### src/rtl/drive_cmd_sequencer.sv
// Turns received ASCII drive commands into a one-hot motor direction word,
// forcing an IDLE dead-time before every direction change and stopping on command silence.
module drive_cmd_sequencer #(
   parameter int DEADTIME_CYCLES = 125000,
   parameter int WATCHDOG_CYCLES = 62500000
) (
   input  logic       clk_125mhz,
   input  logic       reset,
   input  logic [7:0] rx_data,
   input  logic       rx_valid,
   output logic [4:0] direction,
   output logic       cmd_error,
   output logic       wd_trip,
   output logic       dead_active
);

   localparam logic [4:0] DIR_FWD   = 5'b00001;
   localparam logic [4:0] DIR_IDLE  = 5'b00010;
   localparam logic [4:0] DIR_BACK  = 5'b00100;
   localparam logic [4:0] DIR_LEFT  = 5'b01000;
   localparam logic [4:0] DIR_RIGHT = 5'b10000;

   localparam int DT_W = $clog2(DEADTIME_CYCLES + 1);
   localparam int WD_W = $clog2(WATCHDOG_CYCLES + 1);

   typedef enum logic [1:0] {IDLE_ST, RUN, DEAD} state_t;

   state_t          state_q, state_d;
   logic [4:0]      target_q, target_d;
   logic [4:0]      dir_q, dir_d;
   logic [DT_W-1:0] dt_cnt_q, dt_cnt_d;
   logic [WD_W-1:0] wd_cnt_q, wd_cnt_d;
   logic            cmd_err_q, cmd_err_d;
   logic            wd_trip_q, wd_trip_d;
   logic            dead_q;

   logic [4:0] cmd_dir;
   logic       cmd_motion, cmd_stop, cmd_bad;

   always_comb begin
      cmd_dir    = DIR_IDLE;
      cmd_motion = 1'b0;
      cmd_stop   = 1'b0;
      cmd_bad    = 1'b0;
      if (rx_valid) begin
         case (rx_data)
            8'h46, 8'h66: begin cmd_dir = DIR_FWD;   cmd_motion = 1'b1; end
            8'h42, 8'h62: begin cmd_dir = DIR_BACK;  cmd_motion = 1'b1; end
            8'h4C, 8'h6C: begin cmd_dir = DIR_LEFT;  cmd_motion = 1'b1; end
            8'h52, 8'h72: begin cmd_dir = DIR_RIGHT; cmd_motion = 1'b1; end
            8'h53, 8'h73: cmd_stop = 1'b1;
            default:      cmd_bad  = 1'b1;
         endcase
      end
   end

   always_comb begin
      state_d   = state_q;
      target_d  = target_q;
      dir_d     = dir_q;
      dt_cnt_d  = dt_cnt_q;
      wd_cnt_d  = (cmd_motion || cmd_stop) ? '0 : wd_cnt_q;
      cmd_err_d = cmd_bad;
      wd_trip_d = 1'b0;
      case (state_q)
         IDLE_ST: begin
            dir_d = DIR_IDLE;
            if (cmd_motion) begin
               state_d  = RUN;
               dir_d    = cmd_dir;
               wd_cnt_d = '0;
            end
         end
         RUN: begin
            if (cmd_motion && (cmd_dir == dir_q)) begin
               wd_cnt_d = '0;
            end else if (cmd_motion || cmd_stop) begin
               state_d  = DEAD;
               target_d = cmd_dir;
               dt_cnt_d = '0;
               dir_d    = DIR_IDLE;
            end else if (wd_cnt_q == WD_W'(WATCHDOG_CYCLES - 2)) begin
               // counter would reach WATCHDOG_CYCLES-1 on this edge: stop the car
               state_d   = DEAD;
               target_d  = DIR_IDLE;
               dt_cnt_d  = '0;
               dir_d     = DIR_IDLE;
               wd_trip_d = 1'b1;
            end else begin
               wd_cnt_d = wd_cnt_q + 1'b1;
            end
         end
         DEAD: begin
            dir_d = DIR_IDLE;
            if (cmd_motion || cmd_stop) target_d = cmd_dir;
            // a command on the last dead cycle is the one that gets applied
            if (dt_cnt_q == DT_W'(DEADTIME_CYCLES - 1)) begin
               if (target_d != DIR_IDLE) begin
                  state_d  = RUN;
                  dir_d    = target_d;
                  wd_cnt_d = '0;
               end else begin
                  state_d = IDLE_ST;
               end
               target_d = DIR_IDLE;
            end else begin
               dt_cnt_d = dt_cnt_q + 1'b1;
            end
         end
         default: begin
            state_d  = IDLE_ST;
            dir_d    = DIR_IDLE;
            target_d = DIR_IDLE;
         end
      endcase
   end

   always_ff @(posedge clk_125mhz) begin
      if (reset) begin
         state_q   <= IDLE_ST;
         target_q  <= DIR_IDLE;
         dir_q     <= DIR_IDLE;
         dt_cnt_q  <= '0;
         wd_cnt_q  <= '0;
         cmd_err_q <= 1'b0;
         wd_trip_q <= 1'b0;
         dead_q    <= 1'b0;
      end else begin
         state_q   <= state_d;
         target_q  <= target_d;
         dir_q     <= dir_d;
         dt_cnt_q  <= dt_cnt_d;
         wd_cnt_q  <= wd_cnt_d;
         cmd_err_q <= cmd_err_d;
         wd_trip_q <= wd_trip_d;
         dead_q    <= (state_d == DEAD);
      end
   end

   assign direction   = dir_q;
   assign cmd_error   = cmd_err_q;
   assign wd_trip     = wd_trip_q;
   assign dead_active = dead_q;

endmodule
### config.mk
export PLATFORM = asap7
export DESIGN_NAME = drive_cmd_sequencer
export DESIGN_NICKNAME = d
export VERILOG_FILES = /design/src/rtl/drive_cmd_sequencer.sv
export SDC_FILE = /design/constraint.sdc
export NUM_CORES = 1
export LEC_CHECK = 0
export BUFFER_PORTS_ARGS = -buffer_cell BUFx3_ASAP7_75t_R
export CORE_UTILIZATION = 62
export CORNER = WC
export DETAILED_ROUTE_END_ITERATION = 10
export PLACE_DENSITY = 0.82
export SYNTH_ARGS = -nofsm -noshare
export SYNTH_HDL_FRONTEND = slang
export SYNTH_SLANG_ARGS = --single-unit
### constraint.sdc
# times in ps, capacitances in fF
create_clock -name clk_125mhz -period 790 [get_ports clk_125mhz]
set_input_delay 39.5 -clock clk_125mhz [delete_from_list [all_inputs] [get_ports clk_125mhz]]
set_output_delay 39.5 -clock clk_125mhz [all_outputs]
set_load 3 [all_outputs]
# ---- After elaboration in Yosys (flattened, before gate mapping)
# Index checks and enable logic that the tools add are counted.
dict set report word_totals {
  regBits 58
  inputBits 11
  out_inout_bits 8
  elab_cells 90
}
dict set report op_classes {
  n_addsub 2
  n_eq_ne 20
  n_mux 41
  bitwise_logic 3
  n_reduce_logical 16
}
# op count
set ops {}
lappend ops {{26-bit 2-to-1 mux} 7}
lappend ops {{8-bit by 7-bit equality test with 1-bit output (second input constant)} 10}
lappend ops {{26-bit case mux with 3 select lines} 1}
lappend ops {{17-bit 2-to-1 mux} 4}
lappend ops {{5-bit 2-to-1 mux} 12}
lappend ops {{17-bit case mux with 2 select lines} 1}
lappend ops {{5-bit case mux with 3 select lines} 2}
lappend ops {{26-bit by 1-bit adder with 26-bit output (second input constant)} 1}
lappend ops {{26-bit equality test (second input constant)} 1}
lappend ops {{5-bit case mux with 4 select lines} 1}
lappend ops {{17-bit by 1-bit adder with 17-bit output (second input constant)} 1}
lappend ops {{17-bit equality test (second input constant)} 1}
lappend ops {{2-bit OR reduction} 6}
lappend ops {{2-bit 2-to-1 mux} 5}
lappend ops {{10-bit OR reduction} 1}
lappend ops {{8-bit OR reduction} 1}
lappend ops {{1-bit 2-to-1 mux} 7}
lappend ops {{2-bit case mux with 3 select lines} 1}
lappend ops {{5-bit equality test} 1}
lappend ops {{5-bit by 2-bit inequality test with 1-bit output (second input constant)} 1}
lappend ops {{2-bit equality test (second input constant)} 2}
lappend ops {{2-bit inequality test (second input constant)} 2}
lappend ops {{4-bit AND reduction} 1}
lappend ops {{4-bit OR reduction} 1}
lappend ops {{9 further kinds} 11}

# ---- Longest topological paths before layout
# Gate-level depths: netlist (run 1).
dict set report depth {
  ltp_word 12
  depth_mapped 10
  ltp_nobuf 8
}

# ---- Worst setup path after synthesis (run 1)
# No wires, ideal clock.
dict set report synth_timing {
  path_kind {reg-to-reg}
  start {reg wd_cnt_q[0]}
  end {reg wd_cnt_q[23]}
  setup_time_ps 7.9
  t_arrival_ps 648.5
  t_required_ps 782.1
  slack_ps 133.6
  stages_incl_launch_ff 11
  path_buffers 2
  synth_period_minus_slack_ps 656.4
  path_cell_list {DFFHQNx1 BUFx6f OR5x1 OR3x1 OR3x1 OR5x1 OR2x6 OR4x1 AO21x1 OA211x2 BUFx6f}
}
dict set report synth_between {
  elab_chain_len 5
  word_cells_on_any_way 6
  classes_between {1 x add/sub; 1 x eq/ne; 4 x mux}
}
# item line
set synth_rtl {}
lappend synth_rtl {{start: declaration} 32} ;# logic [WD_W-1:0] wd_cnt_q, wd_cnt_d;
lappend synth_rtl {{start signal: assignment} 133} ;# wd_cnt_q <= wd_cnt_d;
lappend synth_rtl {{26-bit by 1-bit adder with 26-bit output or 26-bit equality test (tied branches)} {90, 82}}
lappend synth_rtl {{26-bit 2-to-1 mux *} 82} ;# end else if (wd_cnt_q == WD_W'(WATCHDOG_CYCLES - 2)) begin
lappend synth_rtl {{26-bit 2-to-1 mux *} 77} ;# end else if (cmd_motion || cmd_stop) begin
lappend synth_rtl {{26-bit 2-to-1 mux *} 75} ;# if (cmd_motion && (cmd_dir == dir_q)) begin
lappend synth_rtl {{26-bit case mux with 3 select lines *} 65} ;# case (state_q)
# Every way passes the cells marked *; elsewhere a longest branch is shown, timed or not.
# A chain may end at the register's enable or synchronous reset.

# ---- Worst setup path after layout (run 1)
dict set report layout_timing {
  start {reg wd_cnt_q[3]}
  end {reg wd_cnt_q[23]}
}
# Same word-level chain as after synthesis.

==> run_results.csv, run 1 <==
group,metric,value,unit
placement,globalplace.congestion,0.546,
logic_synthesis,netlist.area_leader.share,0.319,
sta,rsz0062_at_grt,"false",
final_layout,ff_latch_area,16.6,um^2
sta,fin_setup_tns,0,ps
critical_path,timing.rr.start,"wd_cnt_q[3]",
sta,holdWs,8.80,ps
route,drc,0,
sta,worst_slew_pin_slew,206,ps
logic_synthesis,ys_types,34,
power,p_leak,719,nW
logic_synthesis,synthFlopType,"DFFHQNx1",
final_layout,area_growth,5.43,%
critical_path,r2r_slack,120,ps
route,wirelength,933,um
floorplanning,die_x,11.2,um
floorplanning,rows,33,
logic_synthesis,synth_area_per_cell,0.121,um^2
grt,grt_max_degree,27,
placement,io_buffers,17,
route,final_antenna_net_count,0,
clock_network,cts-root-buf,"BUFx2",
sta,max_clock_freq,1490,MHz
critical_path,rr_endpoint,"wd_cnt_q[23]",
sta,finalSetupViolations,0,
logic_synthesis,synth_fa_ha_area_frac,0,
job,drv_cap,0,
critical_path,crit_arrival,741,ps
clock_network,cts_buffer_depth,2,
logic_synthesis,synth_compound_area_frac,0.304,
power,power,0.130,mW
critical_path,cp_data_required_time,861,ps
clock_network,clk_pin_slew,46,ps
floorplanning,initial_core_util,0.641,
power,peakVddDrop,1.03,mV
sta,hold_violations,0,
route,wl_per_cell,1.87,um
logic_synthesis,synth_fp_nets,441,
logic_synthesis,yosysTopAreaCell,"DFFHQNx1",
critical_path,critPathCapture,"wd_cnt_q[23]",
run_status,status,"completed",
clock_network,cts_resized,0,
logic_synthesis,post-synth-top-count-cell,"DFFHQNx1",
grt,overflow,0,
route,initialDrtViolationCount,63,
logic_synthesis,yosys_warnings,1,
critical_path,critPathMaxFanout,7,
route,avgViaCountPerCell,7.76,
route,vias,3870,
logic_synthesis,yosysSeqAreaShare,0.319,
sta,layout_min_cycle_time,670,ps
logic_synthesis,yosys.area_share.xor_xnor,0.00616,
clock_network,cts.sinks,57,
clock_network,cts_buffers,9,
logic_synthesis,synthCells,430,
route,first_pass_iters,4,
final_layout,nNetsFinal,439,
clock_network,htreeDepth,3,
final_layout,diodes,0,
floorplanning,boundaryPins,19,
floorplanning,die_h,11.2,um
floorplanning,die-area,125,um^2
logic_synthesis,synthSimpleGateAreaFrac,0.283,
final_layout,drive_gt1_frac,0.270,
critical_path,r2r_cells,8,
power,pwr_density_cell,2370,nW/um^2
logic_synthesis,synthArstFlopShare,0,
grt,grt_usage,0.0956,
logic_synthesis,synth_area_leaders,"DFFHQNx1 32%, OAI21x1 6.0%, AO21x1 5.9%, OR3x1 5.2%, BUFx2 4.8%",
placement,hpwl,649,um
clock_network,cts_tree,"done",
hold_path,hold_path_class,"in -> reg",
grt,grt_pass1_vias,3543,
final_layout,fill_cells,439,
grt,grt_pass1_wl,1.58,mm
logic_synthesis,synthTopCellsByCount,"57 x DFFHQNx1, 41 x INVx1, 35 x AO21x1",
clock_network,cts_setup_buffers,0,
logic_synthesis,synth_comb_area_leader,"compound AO/OA/AOI/OAI gates",
logic_synthesis,syn_area,52.1,um^2
sta,slew_viol_final,0,
critical_path,startpoint,"wd_cnt_q[3]",
clock_network,clk_latency,94,ps
sta,skew,8.50,ps
critical_path,critPathLaunchType,"register",
critical_path,criticalPathCategory,"reg -> reg",
floorplanning,coreArea,81.3,um^2
logic_synthesis,yosys_register_bits,57,
sta,fin_crit_sh,0.848,
critical_path,end_kind,"register",
sta,slew_headroom,0.358,
final_layout,multiInputGateArea,30.9,um^2
[final cells by class]
| type | count | area share |
|---|---|---|
| inverter | 41 | 0.0326 |
| clock buffer | 16 | 0.0318 |
| tap | 66 | 0.0350 |
| multi-input combinational | 296 | 0.563 |
| timing repair buffer | 23 | 0.0350 |
| sequential | 57 | 0.303 |
[per-stage QoR]
step	cells	utilization	area, um^2	worst slack, ps
finish	499	0.676	54.9	120
global route	499	0.676	54.9	104
CTS	498	0.675	54.9	123
detailed placement	481	0.652	53.0	132
global placement	481	0.652	53.0	138
floorplan	430	-	52.1	134
[metal layers]
layer | global-route usage | routed length, um | up-vias
M4 | 0.0299 | 90 | 18
M3 | 0.196 | 469 | 231
M5 | 0.0223 | 13 | 0
M7 | 0 | 0 | -
M2 | 0.214 | 359 | 2079
M1 | - | - | 1542
M6 | 0 | 0 | 0
[layout by cell type (no fill, tap or decap), types with 6 or more instances in the layout]
| master | count |
|---|---|
| OA211x2 | 18 |
| AND3x1 | 16 |
| OA21x2 | 22 |
| BUFx2 | 18 |
| AO21x1 | 35 |
| INVx1 | 41 |
| DFFHQNx1 | 57 |
| BUFx3 | 17 |
| AND4x1 | 11 |
| OR2x2 | 9 |
| OR4x1 | 17 |
| NOR2x1 | 13 |
| NAND2x1 | 25 |
| OAI21x1 | 27 |
| AND5x1 | 6 |
| AOI21x1 | 13 |
| AND2x2 | 18 |
| OR3x1 | 31 |
[registers in the layout, summed over array words and instances, names as in the netlist]
register   count
dt_cnt_q      17
wd_trip        1
cmd_error      1
direction      5
wd_cnt_q      26
target_q       5
state_q        2
[power by group]
part | leakage [nW] | internal (mW) | switching [mW]
combinational | 546 | 0.00290 | 0.00517
sequential | 145 | 0.0671 | 0.000209
clock | 29.2 | 0.0293 | 0.0247
[kinds of logic after synthesis]
logic type                count (synthesis)
AOI/OAI and AO/OA                       138
xor gates and xnor gates                  2
and+or+nand+nor                         156
DFF                                      57
buffers and inverters                    77
[worst min-delay path by stage]
| stage | startpoint | endpoint | slack (ps) | cells past startpoint |
|---|---|---|---|---|
| finish | rx_data[2] | cmd_error | 9 | 3 |
| global route | rx_data[2] | cmd_error | 3 | 3 |
| CTS | reset | dt_cnt_q[8] | 4 | 2 |
| detailed placement | wd_cnt_q[25] | wd_cnt_q[25] | 99 | 2 |
| global placement | wd_cnt_q[25] | wd_cnt_q[25] | 97 | 2 |
| floorplan | rx_data[1] | cmd_error | 79 | 2 |
[timing repair]
action,in CTS,in global routing
hold buffers,1,1
setup endpoints to repair,0,0
hold endpoints to repair,1,1
[worst max-delay path, stage by stage (launching register included)]
cell,delay [ps]
DFFHQNx1,109
OR5x1,95
OR3x1,78
OR3x1,80
OR5x1,96
OR2x6,53
OR4x1,68
OAI21x1,21
OA211x2,46
(Power assumes the default switching activity.)
==> inputs of run 2 (changes only) <==
--- a/config.mk
+++ b/config.mk
@@ -6,10 +6,10 @@
 export NUM_CORES = 1
 export LEC_CHECK = 0
 export BUFFER_PORTS_ARGS = -buffer_cell BUFx3_ASAP7_75t_R
-export CORE_UTILIZATION = 62
+export CORE_UTILIZATION = 56
 export CORNER = WC
 export DETAILED_ROUTE_END_ITERATION = 10
-export PLACE_DENSITY = 0.82
+export PLACE_DENSITY = 0.79
 export SYNTH_ARGS = -nofsm -noshare
 export SYNTH_HDL_FRONTEND = slang
 export SYNTH_SLANG_ARGS = --single-unit
==> constraint.sdc (replaced) <==
# times in ps, capacitances in fF
create_clock -name clk_125mhz -period 610 [get_ports clk_125mhz]
set_input_delay 30.5 -clock clk_125mhz [delete_from_list [all_inputs] [get_ports clk_125mhz]]
set_output_delay 30.5 -clock clk_125mhz [all_outputs]
set_load 3 [all_outputs]
==> run_results.csv, run 2 (synthesized netlist as in run 1, its figures left out) <==
group,metric,value,unit
run_status,status,"completed",
clock_network,cts_buffer_depth,2,
hold_path,holdPathEnd,"dt_cnt_q[8]",
critical_path,critPathTopFamily,"simple AND/OR/NAND/NOR gates",
route,drc,0,
final_layout,area_growth,8.90,%
final_layout,drive_gt1_frac,0.301,
route,route.m3.wl,480,um
power,intPower,0.135,mW
critical_path,r2r_slack,26,ps
power,p_leak,758,nW
critical_path,critPathLaunchType,"register",
critical_path,crit_buf_inv,0,
critical_path,critPathMaxFanout,7,
placement,placed_area,54.5,um^2
critical_path,rr_endpoint,"wd_cnt_q[23]",
floorplanning,coreArea,90.8,um^2
sta,slew_viol_final,0,
route,avgViaCountPerCell,7.40,
clock_network,cts_resized,0,
route,wl_per_cell,1.83,um
final_layout,nNetsFinal,458,
critical_path,r2r_cells,8,
grt,grt_pass1_wl,1.63,mm
route,wirelength,957,um
sta,fin_crit_sh,0.957,
clock_network,cts_setup_buffers,0,
grt,grt_pass1_vias,3741,
clock_network,clk_latency,95,ps
clock_network,cts-root-buf,"BUFx2",
clock_network,cts.sinks,57,
floorplanning,boundaryPins,19,
placement,pre_cts_ws,33.4,ps
critical_path,criticalPathCategory,"reg -> reg",
placement,placedCellCount,503,
route,vias,3861,
sta,worst_slew_pin_slew,203,ps
sta,slew_headroom,0.365,
final_layout,fin_area,56.7,um^2
job,drv_cap,0,
power,power_frac_clock,0.442,
final_layout,layout_commonest_cell,"DFFHQNx1",
critical_path,timing.rr.start,"wd_cnt_q[4]",
power,comb_power_share,0.065,
final_layout,regMostFlops,"wd_cnt_q",
critical_path,cp_cell_sequence,"OR5x1, OR3x1, OR3x1, OR5x1, OR2x6, OR4x1, OAI21x1, OA211x2",
grt,overflow,0,
sta,skew,10.6,ps
critical_path,end_kind,"register",
route,final_antenna_net_count,0,
clock_network,clk_pin_slew,53,ps
final_layout,diodes,0,
critical_path,crit_arrival,654,ps
route,dr_wl_m4,82,um
final_layout,largest_reg_flops,26,
sta,timing.final.ws_setup,26.5,ps
clock_network,htreeDepth,3,
sta,finalSetupViolations,0,
route,first_pass_iters,6,
sta,rsz0062_at_grt,"false",
critical_path,cp_data_required_time,681,ps
floorplanning,die-area,136,um^2
hold_path,min-delay-start,"reset",
clock_network,cts_buffers,9,
power,seqPwrFrac,0.493,
grt,grt_max_degree,27,
critical_path,crit_slowest_cell,"OR5x1",
sta,max_clock_freq,1710,MHz
placement,globalplace.congestion,0.536,
floorplanning,rows,35,
clock_network,cts_tree,"done",
final_layout,final_cell_mix,"57 x DFFHQNx1, 41 x INVx1, 35 x AO21x1, 34 x BUFx2, 31 x OR3x1",
power,pwr_density_cell,3110,nW/um^2
route,initialDrtViolationCount,63,
power,peakVddDrop,1.15,mV
route,drt-m2-wl,378,um
final_layout,finalNonFillerCells,522,
floorplanning,die_x,11.6,um
final_layout,fill_cells,487,
power,p_switching,0.0410,mW
hold_path,hold_path_class,"in -> reg",
grt,grt_usage,0.0899,
floorplanning,initial_core_util,0.574,
placement,io_buffers,17,
sta,hold_violations,0,
floorplanning,die_h,11.6,um
hold_path,min_path_cells,3,
critical_path,slowest_delay,92,ps
power,switching_share,0.232,
route,routed.top_layer,"M5",
final_layout,top_regs,"wd_cnt_q x26, dt_cnt_q x17",
placement,hpwl,688,um
sta,layout_min_cycle_time,584,ps
## run 2: cell count changes in the layout (fill, tap and decap cells not counted), sizes merged
cell and change:
BUF +17, INV +2
## run 2: per-stage QoR
stage          hold WS [ps]   util  TNS, ps  total power, mW
3_5_place_dp           95.9  0.600        0            0.102
6_report               16.5  0.625        0            0.177
3_3_place_gp           94.2  0.600        0            0.102
4_1_cts                12.7  0.625        0            0.177
5_1_grt                13.5  0.625        0            0.180
2_1_floorplan          70.5      -    -47.2           0.0996
## run 2: routing by layer
metal | up-vias | global-route usage
M1 | 1580 | -
M4 | 15 | 0.0248
M7 | - | 0
M6 | 0 | 0
M2 | 2065 | 0.202
M3 | 201 | 0.187
M5 | 0 | 0.0220
## run 2: how the worst max path moves through the flow
stage | endpoint | cells past startpoint | start | slack [ps]
after CTS | wd_cnt_q[23] | 8 | wd_cnt_q[4] | 26
after global placement | wd_cnt_q[23] | 8 | wd_cnt_q[4] | 42
after global routing | wd_cnt_q[23] | 8 | wd_cnt_q[4] | 13
final | wd_cnt_q[23] | 8 | wd_cnt_q[4] | 26
after floorplan | wd_cnt_q[23] | 10 | wd_cnt_q[0] | -45
after detailed placement | wd_cnt_q[23] | 8 | wd_cnt_q[4] | 33
## run 2: power groups by stage
stage | sequential (mW) | clock (mW) | combinational, mW
2_1_floorplan | 0.0910 | 0 | 0.00862
3_5_place_dp | 0.0910 | 0 | 0.0111
3_3_place_gp | 0.0910 | 0 | 0.0110
5_1_grt | 0.0872 | 0.0812 | 0.0119
6_report | 0.0872 | 0.0781 | 0.0114
4_1_cts | 0.0872 | 0.0785 | 0.0114
## run 2: worst min-delay path, cell delays in order
cell	delay (ps)
BUFx2	19
BUFx3	61
AOI21x1	26
## run 2: cell type report
cell class	instances	area (um^2)	share of cell area
Clock buffer	14	1.84	0.0324
Tap cell	70	2.04	0.0360
Timing Repair Buffer	42	3.38	0.0596
Multi-Input combinational cell	296	30.9	0.545
Inverter	41	1.79	0.0316
Sequential cell	57	16.6	0.293
Clock inverter	2	0.146	0.00257
## run 2: timing repair
action                     CTS  global route
hold buffers                 3             0
hold endpoints to repair    12             0
setup endpoints to repair    0             0
==> inputs of run 3 (changes only) <==
--- a/config.mk
+++ b/config.mk
@@ -5,11 +5,14 @@
 export SDC_FILE = /design/constraint.sdc
 export NUM_CORES = 1
 export LEC_CHECK = 0
+export ABC_CLOCK_PERIOD_IN_PS = 610
 export BUFFER_PORTS_ARGS = -buffer_cell BUFx3_ASAP7_75t_R
-export CORE_UTILIZATION = 56
+export CELL_PAD_IN_SITES_DETAIL_PLACEMENT = 1
+export CELL_PAD_IN_SITES_GLOBAL_PLACEMENT = 1
+export CORE_UTILIZATION = 44
 export CORNER = WC
 export DETAILED_ROUTE_END_ITERATION = 10
-export PLACE_DENSITY = 0.79
+export PLACE_DENSITY_LB_ADDON = 0.1
 export SYNTH_ARGS = -nofsm -noshare
 export SYNTH_HDL_FRONTEND = slang
 export SYNTH_SLANG_ARGS = --single-unit
==> run_results.csv, run 3 (synthesized netlist as in run 1, its figures left out) <==
group,metric,value,unit
run_status,status,"completed",
critical_path,crit_buf_inv,0,
critical_path,crit_slowest_cell,"OR5x1",
route,vias,3952,
placement,hpwl,780,um
final_layout,final_cell_mix,"57 x DFFHQNx1, 41 x INVx1, 35 x AO21x1, 31 x OR3x1, 28 x BUFx2",
critical_path,crit_arrival,666,ps
grt,grt_usage,0.0824,
power,pwr_density_cell,2950,nW/um^2
placement,placedCellCount,515,
sta,hold_violations,0,
sta,skew,5.18,ps
power,p_leak,749,nW
sta,max_clock_freq,1720,MHz
critical_path,end_kind,"register",
final_layout,largest_reg_flops,26,
final_layout,ff_latch_area,16.6,um^2
clock_network,cts-root-buf,"BUFx4",
sta,layout_min_cycle_time,581,ps
route,avgViaCountPerCell,7.41,
placement,globalplace.congestion,0.500,
sta,rsz0062_at_grt,"false",
grt,grt_pass1_wl,1.77,mm
route,first_pass_iters,2,
critical_path,critPathLaunchType,"register",
final_layout,layout_commonest_cell,"DFFHQNx1",
critical_path,critPathTopFamily,"simple AND/OR/NAND/NOR gates",
hold_path,hold_path_class,"in -> reg",
floorplanning,rows,40,
power,power,0.167,mW
route,dr_wl_m4,52,um
sta,worst_slew_pin_slew,225,ps
clock_network,ctsHoldBuffers,2,
critical_path,slowest_delay,92,ps
critical_path,critPathMaxFanout,7,
final_layout,fill_cells,812,
route,wl_per_cell,2.01,um
final_layout,nNetsFinal,459,
floorplanning,initial_core_util,0.445,
sta,slew_viol_final,0,
job,drv_cap,0,
sta,slew_headroom,0.298,
clock_network,clk_latency,89,ps
route,final_antenna_net_count,0,
final_layout,drive_gt1_frac,0.302,
grt,grt_max_degree,21,
floorplanning,boundaryPins,19,
clock_network,cts_tree,"done",
clock_network,cts_buffers,9,
final_layout,multiInputGateArea,30.9,um^2
critical_path,cp_data_required_time,695,ps
grt,top_usage_layer,"M2",
final_layout,diodes,0,
clock_network,cts_resized,0,
final_layout,top_regs,"wd_cnt_q x26, dt_cnt_q x17",
grt,grt_use_m4,0.0193,
floorplanning,coreArea,117,um^2
grt,use_m2,0.179,
critical_path,cp_cell_sequence,"OR5x1, OR3x1, OR3x1, OR5x1, OR2x6, OR4x1, AO21x1, OA211x2",
route,initialDrtViolationCount,82,
floorplanning,die_x,12.9,um
clock_network,clk_pin_slew,30,ps
final_layout,regMostFlops,"wd_cnt_q",
clock_network,htreeDepth,3,
clock_network,cts.sinks,57,
grt,grt_pass1_vias,3834,
power,peakVddDrop,1.52,mV
placement,io_buffers,17,
final_layout,finalNonFillerCells,533,
floorplanning,die_h,12.9,um
critical_path,criticalPathCategory,"reg -> reg",
sta,holdWs,4.28,ps
floorplanning,die-area,166,um^2
sta,finalSetupViolations,0,
route,wirelength,1.07,mm
route,drt-m2-wl,439,um
clock_network,cts_setup_buffers,0,
sta,fin_crit_sh,0.953,
clock_network,cts_buffer_depth,2,
grt,use_m3,0.176,
route,drc,0,
grt,overflow,0,
route,route.m3.wl,556,um
final_layout,area_growth,8.90,%
run 3: cell types whose count changed in the layout (fill, tap and decap cells not counted):
| cell | delta |
|---|---|
| BUFx4 | +9 |
| BUFx2 | -6 |
| BUFx24 | -2 |
| BUFx10 | +1 |
| BUFx4f | +1 |
| BUFx6f | -1 |
| INVx3 | -1 |
run 3: path summary, 6_finish.rpt:
check / from / endpoint / slack, ps / depth (start not counted)
hold reg to reg: wd_cnt_q[25] / wd_cnt_q[25] / 99 / 2
setup / recovery: wd_cnt_q[3] / wd_cnt_q[23] / 29 / 8
setup reg to reg: wd_cnt_q[3] / wd_cnt_q[23] / 29 / 8
hold / removal: reset / state_q[0] / 4 / 3
run 3: cell type report:
| cell class | instances | share of cell area |
|---|---|---|
| multi-input combinational | 296 | 0.545 |
| sequential | 57 | 0.293 |
| timing repair buffer | 43 | 0.0596 |
| tap | 80 | 0.0411 |
| inverter | 41 | 0.0316 |
| clock buffer | 15 | 0.0285 |
| clock inverter | 1 | 0.00128 |
run 3: worst register-to-register path, stage delays in order, from the launching register on:
cell and delay [ps]:
DFFHQNx1 84, OR5x1 92, OR3x1 54, OR3x1 52
OR5x1 91, OR2x6 53, OR4x1 68, AO21x1 35
OA211x2 48
run 3: power breakdown:
part | leakage, nW | internal, mW | total (mW) | switching, mW
registers | 145 | 0.0873 | 0.0877 | 0.000231
clock network | 27.7 | 0.0360 | 0.0682 | 0.0322
logic | 576 | 0.00399 | 0.0115 | 0.00689
total | 749 | 0.127 | 0.167 | 0.0393
run 3: through the flow:
stage	area (um^2)	util	TNS (ps)	worst slack, ps
global route	56.7	0.484	0	15.2
floorplan	52.1	-	-47.2	-45.1
detailed placement	54.9	0.468	0	33.8
CTS	56.7	0.484	0	28.5
global placement	54.9	0.468	0	33.9
finish	56.7	0.484	0	28.8
run 3: layer usage:
metal / vias to the layer above / part of all wire
M1: 1582 / -
M2: 2203 / 0.41
M3: 135 / 0.52
M4: 32 / 0.049
M5: 0 / 0.021
M6: 0 / 0
M7: - / 0
